[src/rtl/blake_seq_pkg.sv]
// Shared types and constants for the BLAKE round/step sequencer.
// The width helper keeps index ports at least one bit wide for degenerate counts.
package blake_seq_pkg;

    typedef enum logic [1:0] {
        IDLE  = 2'd0,
        RUN   = 2'd1,
        DRAIN = 2'd2
    } seq_state_e;

    localparam int BLAKE512_ROUNDS = 16;
    localparam int BLAKE256_ROUNDS = 14;
    localparam int DEFAULT_RDY_LAT = 64;

    function automatic int idx_width(input int n);
        return (n > 2) ? $clog2(n) : 1;
    endfunction

endpackage

[src/rtl/blake_delay_line.sv]
// Fixed-depth 1-bit shift register with synchronous clear; dout is din delayed
// by DEPTH cycles and any reports that at least one bit is still travelling.
module blake_delay_line #(
    parameter int DEPTH = 64
) (
    input  logic clk,
    input  logic rstb,
    input  logic clr,
    input  logic din,
    output logic dout,
    output logic any
);

    logic [DEPTH-1:0] shift_q;
    logic [DEPTH-1:0] shift_d;

    always_comb begin
        shift_d = '0;
        if (!clr) begin
            shift_d[0] = din;
            for (int i = 1; i < DEPTH; i++) begin
                shift_d[i] = shift_q[i-1];
            end
        end
    end

    always_ff @(posedge clk or negedge rstb) begin
        if (!rstb) begin
            shift_q <= '0;
        end else begin
            shift_q <= shift_d;
        end
    end

    assign dout = shift_q[DEPTH-1];
    assign any  = |shift_q;

endmodule

[src/rtl/blake_round_sequencer.sv]
// Step/round sequencer for the BLAKE compression cores: walks the G-steps of
// every round, flags the final step, and raises rdy a fixed latency later.
module blake_round_sequencer
    import blake_seq_pkg::*;
#(
    parameter int ROUNDS          = BLAKE512_ROUNDS,
    parameter int STEPS_PER_ROUND = 4,
    parameter int RDY_LAT         = DEFAULT_RDY_LAT,
    parameter int OVERLAP         = 0,
    localparam int SW = idx_width(STEPS_PER_ROUND),
    localparam int RW = idx_width(ROUNDS)
) (
    input  logic          clk,
    input  logic          rstb,
    input  logic          start,
    input  logic          stall,
    input  logic          abort,
    output logic          busy,
    output logic [SW-1:0] step_idx,
    output logic [RW-1:0] round_idx,
    output logic          last_step,
    output logic          last_round,
    output logic          count_done,
    output logic          rdy,
    output logic          inflight
);

    localparam logic [SW-1:0] STEP_LAST  = SW'(STEPS_PER_ROUND - 1);
    localparam logic [RW-1:0] ROUND_LAST = RW'(ROUNDS - 1);
    localparam bit            OVL        = (OVERLAP != 0);

    seq_state_e    state_q, state_d;
    logic [SW-1:0] step_q,  step_d;
    logic [RW-1:0] round_q, round_d;

    always_ff @(posedge clk or negedge rstb) begin
        if (!rstb) begin
            state_q <= IDLE;
            step_q  <= '0;
            round_q <= '0;
        end else begin
            state_q <= state_d;
            step_q  <= step_d;
            round_q <= round_d;
        end
    end

    // abort outranks everything; counters only move in RUN without stall
    always_comb begin
        state_d = state_q;
        step_d  = step_q;
        round_d = round_q;
        if (abort) begin
            state_d = IDLE;
            step_d  = '0;
            round_d = '0;
        end else begin
            unique case (state_q)
                IDLE: begin
                    step_d  = '0;
                    round_d = '0;
                    if (start) begin
                        state_d = RUN;
                    end
                end
                RUN: begin
                    if (count_done) begin
                        step_d  = '0;
                        round_d = '0;
                        state_d = (OVL && start) ? RUN : DRAIN;
                    end else if (!stall) begin
                        if (step_q == STEP_LAST) begin
                            step_d  = '0;
                            round_d = (round_q == ROUND_LAST) ? '0 : round_q + RW'(1);
                        end else begin
                            step_d  = step_q + SW'(1);
                        end
                    end
                end
                DRAIN: begin
                    step_d  = '0;
                    round_d = '0;
                    if (OVL && start) begin
                        state_d = RUN;
                    end else if (rdy) begin
                        state_d = IDLE;
                    end
                end
                default: begin
                    state_d = IDLE;
                    step_d  = '0;
                    round_d = '0;
                end
            endcase
        end
    end

    always_comb begin
        busy       = (state_q != IDLE);
        step_idx   = step_q;
        round_idx  = round_q;
        last_step  = (state_q == RUN) && (step_q == STEP_LAST);
        last_round = (state_q == RUN) && (round_q == ROUND_LAST);
        count_done = last_step && last_round && !stall;
    end

    blake_delay_line #(
        .DEPTH(RDY_LAT)
    ) u_rdy_delay (
        .clk (clk),
        .rstb(rstb),
        .clr (abort),
        .din (count_done),
        .dout(rdy),
        .any (inflight)
    );

endmodule

[config.mk]
export PLATFORM = asap7
export DESIGN_NAME = blake_round_sequencer
export DESIGN_NICKNAME = d
export VERILOG_FILES = /design/src/rtl/blake_seq_pkg.sv /design/src/rtl/blake_delay_line.sv /design/src/rtl/blake_round_sequencer.sv
export SDC_FILE = /design/constraint.sdc
export NUM_CORES = 1
export LEC_CHECK = 0
export BUFFER_PORTS_ARGS = -buffer_cell BUFx4_ASAP7_75t_R
export CORE_AREA = 1 1 12.6 12.8
export CORNER = TC
export CTS_BUF_LIST = BUFx4_ASAP7_75t_R BUFx8_ASAP7_75t_R
export DETAILED_ROUTE_END_ITERATION = 8
export DIE_AREA = 0 0 13.6 13.8
export PLACE_DENSITY_LB_ADDON = 0.08
export SETUP_SLACK_MARGIN = 15.0
export SLEW_MARGIN = 20
export SYNTH_ARGS = -nofsm -noshare
export SYNTH_HDL_FRONTEND = slang
export SYNTH_HIERARCHICAL = 1
export SYNTH_MINIMUM_KEEP_SIZE = 0
export SYNTH_SLANG_ARGS = --single-unit
export TNS_END_PERCENT = 100
[constraint.sdc]
# times in ps, capacitances in fF
create_clock -name clk -period 280 [get_ports clk]
set_input_delay 42 -clock clk [delete_from_list [all_inputs] [get_ports clk]]
set_output_delay 42 -clock clk [all_outputs]
set_load 1 [all_outputs]
==> key figures, run 1 <==
Setup path
  – Setup crit end kind: output port
  – Critical setup path kind: flip-flop to output port
  – CP Max Fanout: 2
  – Worst endpoint data arrival time: 273 ps
  – Startpoint Class: flip-flop
  – CP required: 238 ps

Drt
  – Final ANT Viol Nets: 0
  – DRT Pass-1 Iters: 3
  – Detailed Route WL: 669 um
  – Vias: approximately 2300
  – Initial DRC count: 73
  – Remaining DRCs: 0
  – Vias/cell: 5.55
  – Wirelength per Cell: between 1.5 and 2 um

Floorplan
  – Boundary pin count: 17
  – Die Footprint: 188 um2
  – Die Span X: 13.6 um
  – Std cell rows: 43
  – Initial Util: 0.293
  – Core area: 134 um2
  – Die Ht: between 10 and 15 um

Power
  – Clk pwr share: 0.494
  – Lkg Pwr: 34.5 nW
  – Gate power share: 0.075
  – Switching Power: around 0.00013 W
  – PwrDens: 7610 mW/mm2
  – Reg power frac: 0.431
  – PnR Total Power: around 0.00038 W
  – IR drop worst, VDD: roughly 2.2 mV
  – P_int: around 0.00025 W
  – Switching portion of total power: 0.352

Cells and area
  – Fillcell total: 651
  – Nets: 331
  – Share of layout cells above drive strength 1: 0.245
  – Final Non-Filler Cells: roughly 420
  – Area delta synth->final: 28.2%
  – # diodes: 0

STA
  – Headroom to the max-slew limit: 0.415
  – Worst Skew: 4.37 ps
  – Final period util: 1.12
  – Final TNS setup: -71.7 ps
  – Hold Violations, Final: 0
  – Max Clock Freq: 3.18 GHz
  – Tightest Pin Transition: 187 ps
  – RSZ-0062 raised after global routing: true
  – Final setup violation count: 3
  – Fin. max-slew vios: 0
  – Tmin final: 315 ps
  – Worst Setup Slack, final: -34.6 ps

Placement
  – Pre-CTS setup slack: ~23 ps
  – Gpl congestion: 0.503
  – Cell count after placement: roughly 380
  – PortBufs: 16
  – DP Wirelength: 402 um

CTS
  – H-tree depth: 3
  – Clock Sinks: 72
  – Max clock buf depth: 2
  – Root buffer cell: BUFx4
  – # hold bufs at CTS: 0
  – CTS Buf Count: 9
  – CTS tree: built
  – Skew-Pair Late Insertion Delay: around 63 ps
  – Worst-path clk slew: 24 ps

Synthesis
  – Largest cells by area after synthesis: DFFASRHQNx1 70%, NOR2x1 14%, AND4x1 2.6%
  – Leading cell types by count after synthesis: 72 x DFFASRHQNx1, 63 x NOR2x1, 13 x INVx1
  – Primary FF master, synth: DFFASRHQNx1
  – Cells after Synth: ~210
  – Avg Cell Area, Syn: 0.191 um2
  – Ys async rst share: 1.00
  – Post-synth cell types: 25
  – Mapped Area: 39.2 um2
  – Post-synthesis register bit count: 72
  – Sequential share of the synthesized area: 0.695
  – Yosys warns: 33
  – Top-area cell type share of the netlist area: 0.695
  – Top cell type by total area after synthesis: DFFASRHQNx1
  – Most common cell in the netlist: DFFASRHQNx1

Global routing
  – First-pass GRT wire length: 1100 um
  – Global route overflow: 0
  – Total track usage: 0.0480
  – Number of global-route vias before repair: approximately 2100
  – Pin count of the biggest net entering global routing: 73

Hold path
  – Hold WC Path Type: input port to flip-flop

Job
  – Max cap viols: 0

Status
  – Failing checks: negative setup slack
  – Status: complete, but fails checks
[repair_timing]
action / CTS / global route
setup endpoints to repair: 4 / 4
pin swaps: 7 / 7
setup buffers: 11 / 15
resized for setup: 9 / 1
[metrics by stage]
step,area (um2),hold WS [ps],util
finish,50.3,7.44,0.375
global route,50.3,3.96,0.375
CTS,49.0,5.44,0.365
detailed placement,46.3,53.8,0.345
global placement,46.3,53.1,0.345
floorplan,42.3,20.8,-
[cells by family after synthesis]
kind of cell | share of synthesized area
buffers and inverters | 0.0290
other | 0.00223
xor gates and xnor gates | 0.0167
DFF | 0.695
AOI/OAI and AO/OA | 0.0111
and+or+nand+nor | 0.246
[routing by layer]
layer  vias up  wire (um)  global-route usage
M1         835          -                   -
M2        1384        294               0.117
M3          73        313              0.0819
M4          21         39              0.0168
M5           0         22              0.0244
M6           0          0                   0
M7           -          0                   0
[area by class of cell]
type / instances / area (um2) / share of cell area
Sequential cell: 72 / 27.3 / 0.542
Multi-Input combinational cell: 111 / 10.7 / 0.214
Timing Repair Buffer: 46 / 4.46 / 0.0886
Tie cell: 72 / 3.15 / 0.0626
Tap cell: 86 / 2.51 / 0.0498
Clock buffer: 11 / 1.12 / 0.0223
Inverter: 14 / 0.656 / 0.0130
Clock inverter: 5 / 0.394 / 0.00782
[power by group through the flow]
stage / clock (W) / combinational [W] / sequential [W]
4_1_cts: 0.000195 / 0.0000282 / 0.000165
3_3_place_gp: 0 / 0.0000279 / 0.000171
3_5_place_dp: 0 / 0.0000277 / 0.000171
5_1_grt: 0.000204 / 0.0000313 / 0.000165
6_report: 0.000189 / 0.0000288 / 0.000165
2_1_floorplan: 0 / 0.0000174 / 0.000171
[final timing paths]
| path | startpoint | endpoint | slack, ps | cells after the start |
|---|---|---|---|---|
| max in group asynchronous | rstb | u_rdy_delay/shift_q[55]$_DFF_PN0_ | 222 | 1 |
| max reg2reg | round_idx[2]$_DFFE_PN0P_ | state_q[1]$_DFFE_PN0P_ | 67 | 4 |
| min reg2reg | u_rdy_delay/shift_q[55]$_DFF_PN0_ | u_rdy_delay/shift_q[56]$_DFF_PN0_ | 50 | 1 |
| max | u_rdy_delay/shift_q[28]$_DFF_PN0_ | inflight | -35 | 5 |
| min | abort | state_q[1]$_DFFE_PN0P_ | 7 | 2 |
| min in group asynchronous | rstb | u_rdy_delay/shift_q[50]$_DFF_PN0_ | 9 | 1 |
[cells in the final DEF, fill, tap and decap left out, types with 2 or more instances in the layout]
cell type    count
INVx2            4
BUFx4           23
AND2x2           5
BUFx6f           4
OR4x1            2
AND3x1           4
INVx1           11
OR3x1            2
XNOR2x2          2
INVx3            2
AND5x1           8
TIEHIx1         72
NOR2x1          63
AND4x2           2
DFFASRHQNx1     72
OAI21x1          2
OR4x2            3
BUFx3           29
AND4x1           9
[critical path, stage by stage (launching register included)]
cell,delay [ps]
DFFASRHQNx1,66
AND4x1,34
AND5x1,41
AND4x2,41
NAND2x2,10
BUFx6f,17
[sequential cells by signal (all words and copies together) (netlist names)]
signal               count
round_idx                4
step_idx                 2
state_q                  2
u_rdy_delay/shift_q     64
(Power assumes the default switching activity.)
==> run 2, diff against run 1 <==
--- a/config.mk
+++ b/config.mk
@@ -12,6 +12,7 @@
 export DETAILED_ROUTE_END_ITERATION = 8
 export DIE_AREA = 0 0 13.6 13.8
 export PLACE_DENSITY_LB_ADDON = 0.08
+export RECOVER_POWER = 50
 export SETUP_SLACK_MARGIN = 15.0
 export SLEW_MARGIN = 20
 export SYNTH_ARGS = -nofsm -noshare
@@ -19,4 +20,4 @@
 export SYNTH_HIERARCHICAL = 1
 export SYNTH_MINIMUM_KEEP_SIZE = 0
 export SYNTH_SLANG_ARGS = --single-unit
-export TNS_END_PERCENT = 100
+export TNS_END_PERCENT = 30
==> run 2 against run 1 <==
Net effect: critical endpoint unchanged; sequential power about the same; via count shrank 1.4%; clock-buffer cell count stayed put; sequential share of layout area is 0.72 points higher; routed wire length decreased by 1.8%; design area down 1.3%; critical path depth unchanged; the run ends with max-slew violations, negative setup slack unresolved; non-clock buffer count fell by 7; final cell count down 1.7%.
==> key figures, run 2 (same netlist as run 1, synthesis figures left out) <==
Status
  – Status: complete, but fails checks
  – Failing checks: max-slew violations, negative setup slack

Setup path
  – Critical R2R Launch: round_idx[1]$_DFFE_PN0P_
  – Critical setup path kind: flip-flop to output port
  – Worst R2R End: u_rdy_delay/shift_q[0]$_DFF_PN0_
  – R2r setup slk: 58 ps (-8 ps)
  – Reg2Reg Depth: 4 (unchanged)
  – Setup crit end kind: output port
  – Worst endpoint data arrival time: 273 ps (about the same)
  – Startpoint Class: flip-flop
  – CP Max Fanout: 2 (unchanged)
  – Critical Path Sink: inflight
  – Setup crit start: u_rdy_delay/shift_q[28]$_DFF_PN0_
  – CP required: 238 ps (about the same)

Placement
  – DP Area: 46.3 um2 (unchanged)
  – Cell count after placement: 375 (unchanged)
  – Pre-CTS setup slack: 23.4 ps (unchanged)
  – Gpl congestion: 0.503 (unchanged)
  – DP Wirelength: 402 um (unchanged)
  – PortBufs: 16 (unchanged)

Global routing
  – Global route overflow: 0 (unchanged)
  – Pin count of the biggest net entering global routing: 73 (unchanged)
  – First-pass GRT wire length: 1080 um (-1.2%)
  – Total track usage: 0.0473 (-0.000679)
  – Number of global-route vias before repair: 2098 (-1.7%)

Drt
  – Final ANT Viol Nets: 0 (unchanged)
  – DRT Pass-1 Iters: 3 (unchanged)
  – Detailed Route WL: 657 um (-1.8%)
  – M2 wire length: 293 um (-0.34%)
  – Vias/cell: 5.56 (+0.26%)
  – Wirelength per Cell: 1.60 um (-0.12%)
  – Initial DRC count: 65 (-11%)
  – Vias: 2280 (-1.4%)
  – Remaining DRCs: 0 (unchanged)
  – M3 WL: 302 um (-3.5%)
  – Routed wl M4: 39 um (unchanged)

Floorplan
  – Initial Util: 0.293 (unchanged)
  – Std cell rows: 43 (unchanged)
  – Core area: 134 um2 (unchanged)
  – Die Footprint: 188 um2 (unchanged)
  – Boundary pin count: 17 (unchanged)
  – Die Ht: 13.8 um (unchanged)
  – Die Span X: 13.6 um (unchanged)

CTS
  – CTS Buf Count: 9 (unchanged)
  – CTS tree: built
  – Skew-Pair Late Insertion Delay: 63 ps (about the same)
  – Root buffer cell: BUFx4
  – H-tree depth: 3 (unchanged)
  – Worst-path clk slew: 24 ps (about the same)
  – # hold bufs at CTS: 0 (unchanged)
  – Clock Sinks: 72 (unchanged)
  – Max clock buf depth: 2 (unchanged)

Power
  – Reg power frac: 0.432 (about the same)
  – PwrDens: 7690 mW/mm2 (+1.0%)
  – Switching portion of total power: 0.353 (+0.000931)
  – Lkg Pwr: 33.0 nW (-4.2%)
  – Gate power share: 0.072 (-0.003)
  – Switching Power: 0.000135 W (about the same)
  – PnR Total Power: 0.000382 W (-0.27%)
  – Clk pwr share: 0.496 (+0.002)
  – P_int: 0.000247 W (-0.42%)
  – IR drop worst, VDD: 2.16 mV (+0.15%)

STA
  – Tightest Pin Transition: 330 ps (+143 ps)
  – RSZ-0062 raised after global routing: true
  – Final period util: 1.12 (about the same)
  – Fin. max-slew vios: 69 (+69)
  – Final setup violation count: 3 (unchanged)
  – Final TNS setup: -71.6 ps (+0.0671 ps)
  – Max Clock Freq: 3.18 GHz (about the same)
  – Worst Setup Slack, final: -34.7 ps (-0.0919 ps)
  – Hold Violations, Final: 0 (unchanged)
  – Headroom to the max-slew limit: -0.0324 (-0.447)
  – Worst Skew: 4.33 ps (-0.0322 ps)
  – Tmin final: 315 ps (+0.0919 ps)

Hold path
  – HP Start: abort
  – Hold WC Path Type: input port to flip-flop

Cells and area
  – Fillcell total: 645 (-0.92%)
  – Commonest cells after routing, fill and taps aside: 72 x DFFASRHQNx1, 72 x TIEHIx1, 63 x NOR2x1, 22 x BUFx4, 22 x BUFx3
  – Share of layout cells above drive strength 1: 0.225 (-0.0194)
  – # diodes: 0 (unchanged)
  – Final Non-Filler Cells: 410 (-1.7%)
  – Most flops, register: u_rdy_delay/shift_q
  – Max reg flops: 64 (unchanged)
  – Area delta synth->final: 26.6%
  – Post-route cell area: 49.7 um2 (-1.3%)
  – Nets: 324 (-2.1%)

Job
  – Max cap viols: 0 (unchanged)
run 2: cell count changes in the layout (fill, tap and decap cells not counted):
cell | previous run | this run
INVx1 | 11 | 12
BUFx4 | 23 | 22
INVx2 | 4 | 3
BUFx2 | 0 | 1
BUFx3 | 29 | 22
run 2: per-layer routing:
layer | GRT usage | share of wire | vias to the layer above
M6 | 0 | 0 | 0
M4 | 0.0168 | 0.059 | 21
M7 | 0 | 0 | -
M3 | 0.0792 | 0.46 | 73
M2 | 0.117 | 0.45 | 1365
M1 | - | - | 821
M5 | 0.0244 | 0.033 | 0
run 2: worst max-delay path, cell delays in order, from the launching register on:
cell	delay, ps
DFFASRHQNx1	66
AND4x1	34
AND5x1	41
AND4x2	41
NAND2x2	11
BUFx6f	17
run 2: metrics by stage:
stage          utilization  hold WS (ps)
3_3_place_gp         0.345          53.1
2_1_floorplan            -          20.8
3_5_place_dp         0.345          53.8
5_1_grt              0.370          3.96
4_1_cts              0.361          5.44
6_report             0.370          7.28
run 2: what timing repair did:
item                       CTS  global route
setup endpoints to repair    4             4
setup buffers                5            14
resized for setup            8             1
pin swaps                    7             7
run 2: power by group through the flow:
stage	logic, W	clock network [W]	registers, W
3_3_place_gp	0.0000279	0	0.000171
4_1_cts	0.0000278	0.000195	0.000165
2_1_floorplan	0.0000174	0	0.000171
5_1_grt	0.0000299	0.000204	0.000165
6_report	0.0000274	0.000189	0.000165
3_5_place_dp	0.0000277	0	0.000171
run 2: worst min-delay path by stage:
stage / endpoint / slack [ps] / cells after the start
3_5_place_dp: u_rdy_delay/shift_q[25]$_DFF_PN0_ / 54 / 1
5_1_grt: state_q[1]$_DFFE_PN0P_ / 4 / 2
4_1_cts: state_q[1]$_DFFE_PN0P_ / 5 / 2
3_3_place_gp: u_rdy_delay/shift_q[9]$_DFF_PN0_ / 53 / 1
2_1_floorplan: round_idx[0]$_DFFE_PN0P_ / 21 / 0
6_report: state_q[1]$_DFFE_PN0P_ / 7 / 2
run 2: area by class of cell:
cell class | instances | area (um2) | share of cell area
multi-input cells | 111 | 10.7 | 0.216
flip-flops and latches | 72 | 27.3 | 0.549
repair buffers | 39 | 3.82 | 0.0769
well taps | 86 | 2.51 | 0.0505
tie cells | 72 | 3.15 | 0.0634
inverters | 14 | 0.642 | 0.0129
clock buffers | 11 | 1.12 | 0.0226
clock inverters | 5 | 0.394 | 0.00792
